### src/rtl/vga_char_sink.sv
// vga_char_sink: buffers CPU character writes in a FIFO and drains them into VRAM.
// Optional full-screen clear is enabled with the VGA_CLEAR_SCREEN_EN macro.
module vga_char_sink #(
    parameter int          DEPTH      = 8,
    parameter int          NUM_CELLS  = 1200,
    parameter int          ADDR_W     = 11,
    parameter logic [15:0] BLANK_CHAR = 16'h0000
) (
    input  logic                     wire_clock,
    input  logic                     wire_reset,
    input  logic                     videoflag,
    input  logic [15:0]              bus_vga_pos,
    input  logic [15:0]              bus_vga_char,
    input  logic                     scan_req,
`ifdef VGA_CLEAR_SCREEN_EN
    input  logic                     clear_req,
`endif
    output logic                     vram_we,
    output logic [ADDR_W-1:0]        vram_addr,
    output logic [15:0]              vram_data,
    output logic                     busy,
    output logic [$clog2(DEPTH):0]   fifo_count,
    output logic                     overflow,
    output logic                     range_err
);

    localparam int          PW   = $clog2(DEPTH);
    localparam int          EW   = ADDR_W + 16;
    localparam logic [16:0] NC17 = 17'(NUM_CELLS);
    localparam logic [PW:0] FULL = (PW+1)'(DEPTH);

    typedef enum logic [1:0] {
        S_IDLE  = 2'd0,
`ifdef VGA_CLEAR_SCREEN_EN
        S_CLEAR = 2'd2,
`endif
        S_DRAIN = 2'd1
    } state_t;

    state_t            state_q, state_d;
    logic [PW:0]       wr_ptr_q, rd_ptr_q;
    logic [EW-1:0]     mem_q [DEPTH];
    logic              vram_we_q, vram_we_d;
    logic [ADDR_W-1:0] vram_addr_q, vram_addr_d;
    logic [15:0]       vram_data_q, vram_data_d;
    logic              overflow_q, range_err_q;

    logic [PW:0]       count;
    logic              empty, full, in_range;
    logic              push, pop, drop_ovf, drop_rng;
    logic [EW-1:0]     rd_entry;
    logic              clr_start, clr_wr, clr_last;
    logic [ADDR_W-1:0] clr_addr;

    assign count    = wr_ptr_q - rd_ptr_q;
    assign empty    = (count == '0);
    assign full     = (count == FULL);
    assign in_range = ({1'b0, bus_vga_pos} < NC17);
    assign pop      = !empty && !scan_req && (state_q == S_DRAIN);
    assign push     = videoflag && in_range && (!full || pop);
    assign drop_ovf = videoflag && in_range && full && !pop;
    assign drop_rng = videoflag && !in_range;
    assign rd_entry = mem_q[rd_ptr_q[PW-1:0]];

`ifdef VGA_CLEAR_SCREEN_EN
    localparam logic [ADDR_W-1:0] LAST = ADDR_W'(NUM_CELLS - 1);
    logic [ADDR_W-1:0] clr_cnt_q, clr_cnt_d;

    assign clr_start = clear_req && (state_q != S_CLEAR);
    assign clr_wr    = (state_q == S_CLEAR) && !scan_req;
    assign clr_last  = clr_wr && (clr_cnt_q == LAST);
    assign clr_addr  = clr_cnt_q;
    assign clr_cnt_d = clr_last ? '0 : (clr_wr ? clr_cnt_q + 1'b1 : clr_cnt_q);

    // Clear address sweep counter
    always_ff @(posedge wire_clock or negedge wire_reset) begin
        if (!wire_reset) clr_cnt_q <= '0;
        else             clr_cnt_q <= clr_cnt_d;
    end
`else
    assign clr_start = 1'b0;
    assign clr_wr    = 1'b0;
    assign clr_last  = 1'b0;
    assign clr_addr  = '0;
`endif

    // FIFO storage; contents are don't-care while the pointers say empty
    always_ff @(posedge wire_clock) begin
        if (push) mem_q[wr_ptr_q[PW-1:0]] <= {bus_vga_pos[ADDR_W-1:0], bus_vga_char};
    end

    // FIFO pointers and sticky error flags
    always_ff @(posedge wire_clock or negedge wire_reset) begin
        if (!wire_reset) begin
            wr_ptr_q    <= '0;
            rd_ptr_q    <= '0;
            overflow_q  <= 1'b0;
            range_err_q <= 1'b0;
        end else begin
            if (push)     wr_ptr_q    <= wr_ptr_q + 1'b1;
            if (pop)      rd_ptr_q    <= rd_ptr_q + 1'b1;
            if (drop_ovf) overflow_q  <= 1'b1;
            if (drop_rng) range_err_q <= 1'b1;
        end
    end

    // State register
    always_ff @(posedge wire_clock or negedge wire_reset) begin
        if (!wire_reset) state_q <= S_IDLE;
        else             state_q <= state_d;
    end

    // Next-state logic; IDLE leaves on the push itself to reach two-cycle latency
    always_comb begin
        state_d = state_q;
        case (state_q)
            S_IDLE: begin
                if (clr_start)           state_d = state_t'(2'd2);
                else if (!empty || push) state_d = S_DRAIN;
            end
            S_DRAIN: begin
                if (clr_start)                              state_d = state_t'(2'd2);
                else if (pop && count == 1 && !push)        state_d = S_IDLE;
            end
`ifdef VGA_CLEAR_SCREEN_EN
            S_CLEAR: begin
                if (clr_last) state_d = (!empty || push) ? S_DRAIN : S_IDLE;
            end
`endif
            default: state_d = S_IDLE;
        endcase
    end

    // Output next values: a pop or a clear write, otherwise hold address/data
    always_comb begin
        vram_we_d   = pop || clr_wr;
        vram_addr_d = vram_addr_q;
        vram_data_d = vram_data_q;
        if (pop) begin
            vram_addr_d = rd_entry[EW-1:16];
            vram_data_d = rd_entry[15:0];
        end else if (clr_wr) begin
            vram_addr_d = clr_addr;
            vram_data_d = BLANK_CHAR;
        end
    end

    // Registered VRAM write port
    always_ff @(posedge wire_clock or negedge wire_reset) begin
        if (!wire_reset) begin
            vram_we_q   <= 1'b0;
            vram_addr_q <= '0;
            vram_data_q <= '0;
        end else begin
            vram_we_q   <= vram_we_d;
            vram_addr_q <= vram_addr_d;
            vram_data_q <= vram_data_d;
        end
    end

    assign vram_we    = vram_we_q;
    assign vram_addr  = vram_addr_q;
    assign vram_data  = vram_data_q;
    assign fifo_count = count;
    assign busy       = full;
    assign overflow   = overflow_q;
    assign range_err  = range_err_q;

endmodule

### config.mk
export PLATFORM = ihp-sg13g2
export DESIGN_NAME = vga_char_sink
export DESIGN_NICKNAME = d
export VERILOG_FILES = /design/src/rtl/vga_char_sink.sv
export SDC_FILE = /design/constraint.sdc
export NUM_CORES = 1
export LEC_CHECK = 0
export ABC_AREA = 0
export BUFFER_PORTS_ARGS = -buffer_cell sg13g2_buf_2
export CAP_MARGIN = 20
export CORE_MARGIN = 30
export CORE_UTILIZATION = 45
export DETAILED_ROUTE_END_ITERATION = 7
export GPL_TIMING_DRIVEN = 0
export PLACE_DENSITY = 0.75
export SYNTH_ARGS = -nofsm -noshare
export SYNTH_HDL_FRONTEND = slang
export SYNTH_SLANG_ARGS = --single-unit
export TNS_END_PERCENT = 5
### constraint.sdc
create_clock -name wire_clock -period 3.83 [get_ports wire_clock]
set_input_delay 0.766 -clock wire_clock [delete_from_list [all_inputs] [get_ports wire_clock]]
set_output_delay 0.766 -clock wire_clock [all_outputs]
set_load 0.02 [all_outputs]
==> results.sh <==
export IMPL_timing_rr_start="wr_ptr_q[1]"
export IMPL_tapCellCount=0
export IMPL_drcViolationCount=0
export IMPL_clockBufferDepth=3
export IMPL_place_inst=1109
export IMPL_timing_rr_end="mem_q[5][19]"
export IMPL_dr_wl_metal4_um=1000
export IMPL_gr_total_overflow=0
export IMPL_fin_util=0.543
export IMPL_finalHoldViolCount=0
export IMPL_required_ns=4.00
export IMPL_p_leak_nw=1510
export IMPL_critPathSlowestCell="buf_1"
export IMPL_crit_path_end_kind="flip-flop"
export IMPL_crit_chain="buf_2, buf_1, a21oi_1, o21ai_1, a221oi_1, buf_4, buf_1, and3_2, buf_8, buf_1, buf_8, buf_1, mux2_1"
export IMPL_netlist_area_um2=21300
export IMPL_cp_startpoint="bus_vga_pos[4]"
export IMPL_start_kind="primary input"
export IMPL_cts_reportedPaths_clkPinSlew_ns=0.02
export IMPL_dieArea_um2=77000
export IMPL_grt_pass1_vias=7614
export IMPL_drt_metal2_wl_um=21400
export IMPL_fin_crit_sh=0.750
export IMPL_ys_seq_area_frac=0.587
export IMPL_fmax_mhz=348
export IMPL_path_buf_inv=8
export IMPL_ys_warn_count=1
export IMPL_fin_ws_ns=0.956
export IMPL_clk_latency_ns=0.29
export IMPL_rsz0062_at_grt="no"
export IMPL_pre_cts_slack_ns=0.655
export IMPL_cts_sinks=255
export IMPL_slew_headroom=0.804
export IMPL_postRouteAntennaNets=0
export IMPL_critical_path_class="primary input to flip-flop"
export IMPL_dp_hpwl_um=30600
export IMPL_setup_viol=0
export IMPL_ctsResizeCount=0
export IMPL_finalNonFillerCells=1151
export IMPL_yosysUniqueCellTypes=31
export IMPL_crit_path_frequent_cell="buf_1"
export IMPL_cp_max_fo=8
export IMPL_core_um2=46700
export IMPL_tightestPinTransition_ns=0.492
export IMPL_cts_hold_buf=0
export IMPL_cts_tree="done"
export IMPL_cts_inserted_buffers=41
export IMPL_wl_per_cell_um=34.5
export IMPL_drv_fanout=0
export IMPL_cp_arrival_ns=3.04
export IMPL_ir_worst_vdd_mv=3.41
export IMPL_place_area_um2=23700
export IMPL_nNetsFinal=1188
export IMPL_cts_setup_buffers=0
export IMPL_power_density_nw_per_um2=309
export IMPL_antenna_cells=0
export IMPL_total_power_mw=7.84
export IMPL_groute_usage_overall=0.0683
export IMPL_synth_area_per_cell_um2=27.0
export IMPL_start_util=0.455
export IMPL_worstSetupPathDepth=13
export IMPL_drtIter0Drc=219
export IMPL_design_area_um2=25400
export IMPL_crit_family="buffers and inverters"
export IMPL_finClkSkew_ns=0.00768
export IMPL_gp_congestion=0.492
export IMPL_hold_slack_ns=0.281
export IMPL_cap_violations=0
export IMPL_slowest_delay_ns=0.30
export IMPL_hp_class="flip-flop to flip-flop"
export IMPL_hp_start="overflow"
export IMPL_clockRootBuffer="buf_8"
export IMPL_drive_above_1_share=0.111
export IMPL_cts_max_level=3
export IMPL_die_h_um=277
export IMPL_cp_endpoint="mem_q[5][19]"
export IMPL_die_w_um=277
export IMPL_ys_seq_elements=255
export IMPL_antenna_found_initial=0
export IMPL_finalMaxSlewViolations=0
export IMPL_ff2ff_setup_slack_ns=1.16
export IMPL_grt_max_degree=9
export IMPL_dr_wl_metal3_um=17300
export IMPL_vias=6796
export IMPL_dr_pass1_iters=4
export IMPL_finalSetupTns_ns=0
export IMPL_status="completed"
export IMPL_via_per_inst=5.90
export IMPL_ff2ff_path_depth=13
export IMPL_min_period_ns=2.87
export IMPL_io_buffers=43
export IMPL_areaGrowthSynthToFinish_pct=19.2
export IMPL_drt_total_wl_um=39700
export IMPL_syn_inst=787
export IMPL_num_io_pins=71
export IMPL_grt_pass1_wl_um=59200
export IMPL_rows=57
[cells in the final DEF, fill, tap and decap left out]
cell type	n
xor2_1	4
nand3_1	4
nor2b_1	33
a21oi_1	58
and2_1	2
nand2_1	9
nor4_2	1
buf_8	34
a21o_1	3
buf_16	34
a221oi_1	1
and3_2	4
and4_1	1
nand4_1	3
buf_4	3
mux2_1	216
dfrbpq_1	255
inv_1	4
nand2b_1	3
or4_1	2
xnor2_1	10
nor2b_2	1
mux4_1	54
and3_1	1
nor2_1	31
buf_1	108
buf_2	51
a22oi_1	1
or2_1	2
tiehi	216
o21ai_1	2
[report_power, final]
part	internal [mW]	total, mW	switching (mW)
Sequential	3.93	4.00	0.0729
Combinational	0.902	1.71	0.806
Clock	1.39	2.14	0.748
[kinds of logic (layout without fill, tap and decap cells)]
logic type	after synthesis	in the layout	share of synthesized area
AOI/OAI and AO/OA	65	65	0.0286
muxes	270	270	0.281
and+or+nand+nor	97	97	0.0406
other	1	216	0.000341
DFF	255	255	0.587
xor gates and xnor gates	14	14	0.00955
buffers and inverters	85	234	0.0532
[synthesized netlist by cell type, drive strengths merged]
master / n / area, µm²
a22oi: 1 / 10.8
and4: 1 / 14.5
a21o: 3 / 38.1
nand4: 3 / 32.7
a21oi: 58 / 526
mux4: 54 / 2060
nor4: 1 / 21.8
inv: 3 / 16.3
nand2b: 3 / 27.2
and3: 5 / 63.5
or4: 2 / 29.0
or2: 2 / 18.1
nor2: 31 / 225
xnor2: 10 / 145
xor2: 4 / 58.1
nand3: 4 / 36.3
a221oi: 1 / 14.5
nand2: 9 / 65.3
o21ai: 2 / 18.1
nor2b: 34 / 312
and2: 2 / 18.1
dfrbpq: 255 / 12500
buf: 82 / 1120
tiehi: 1 / 7.26
mux2: 216 / 3920
[metal layers]
| layer | track usage | up-vias | part of all wire |
|---|---|---|---|
| Metal5 | 0 | - | 0 |
| Metal4 | 0 | 0 | 0.025 |
| Metal3 | 0.107 | 65 | 0.44 |
| Metal2 | 0.172 | 3133 | 0.54 |
| Metal1 | - | 3598 | - |
[final cells by class]
class	count	area, µm²
clock buffer	41	1660
clock inverter	1	5.44
tie	216	1570
sequential	255	12500
fill	2380	21400
multi-input combinational	446	7650
inverter	3	16.3
timing repair buffer	107	855
buffer	82	1120
[state kept, by name (all words and copies together) (netlist names)]
register,flops
state_q,1
overflow,1
wr_ptr_q,4
vram_data,16
rd_ptr_q,4
vram_addr,11
vram_we,1
range_err,1
mem_q,216
[worst reg2reg max path: cells and delay by family (launching register included)]
family	cells	stage delay, ns
flops	1	0.18
mux	1	0.24
simple gates	2	0.30
compound gates	1	0.24
xor+xnor	1	0.20
buf+inv	8	1.37
[how the worst min path moves through the flow]
stage / cells after the start / slack (ns) / to
after global routing: 1 / 0.30 / overflow
after global placement: 1 / 0.27 / overflow
final: 1 / 0.28 / overflow
after CTS: 1 / 0.28 / overflow
after floorplan: 1 / 0.27 / wr_ptr_q[3]
after detailed placement: 1 / 0.28 / overflow
Note: power is estimated with default switching activity, not from simulation.
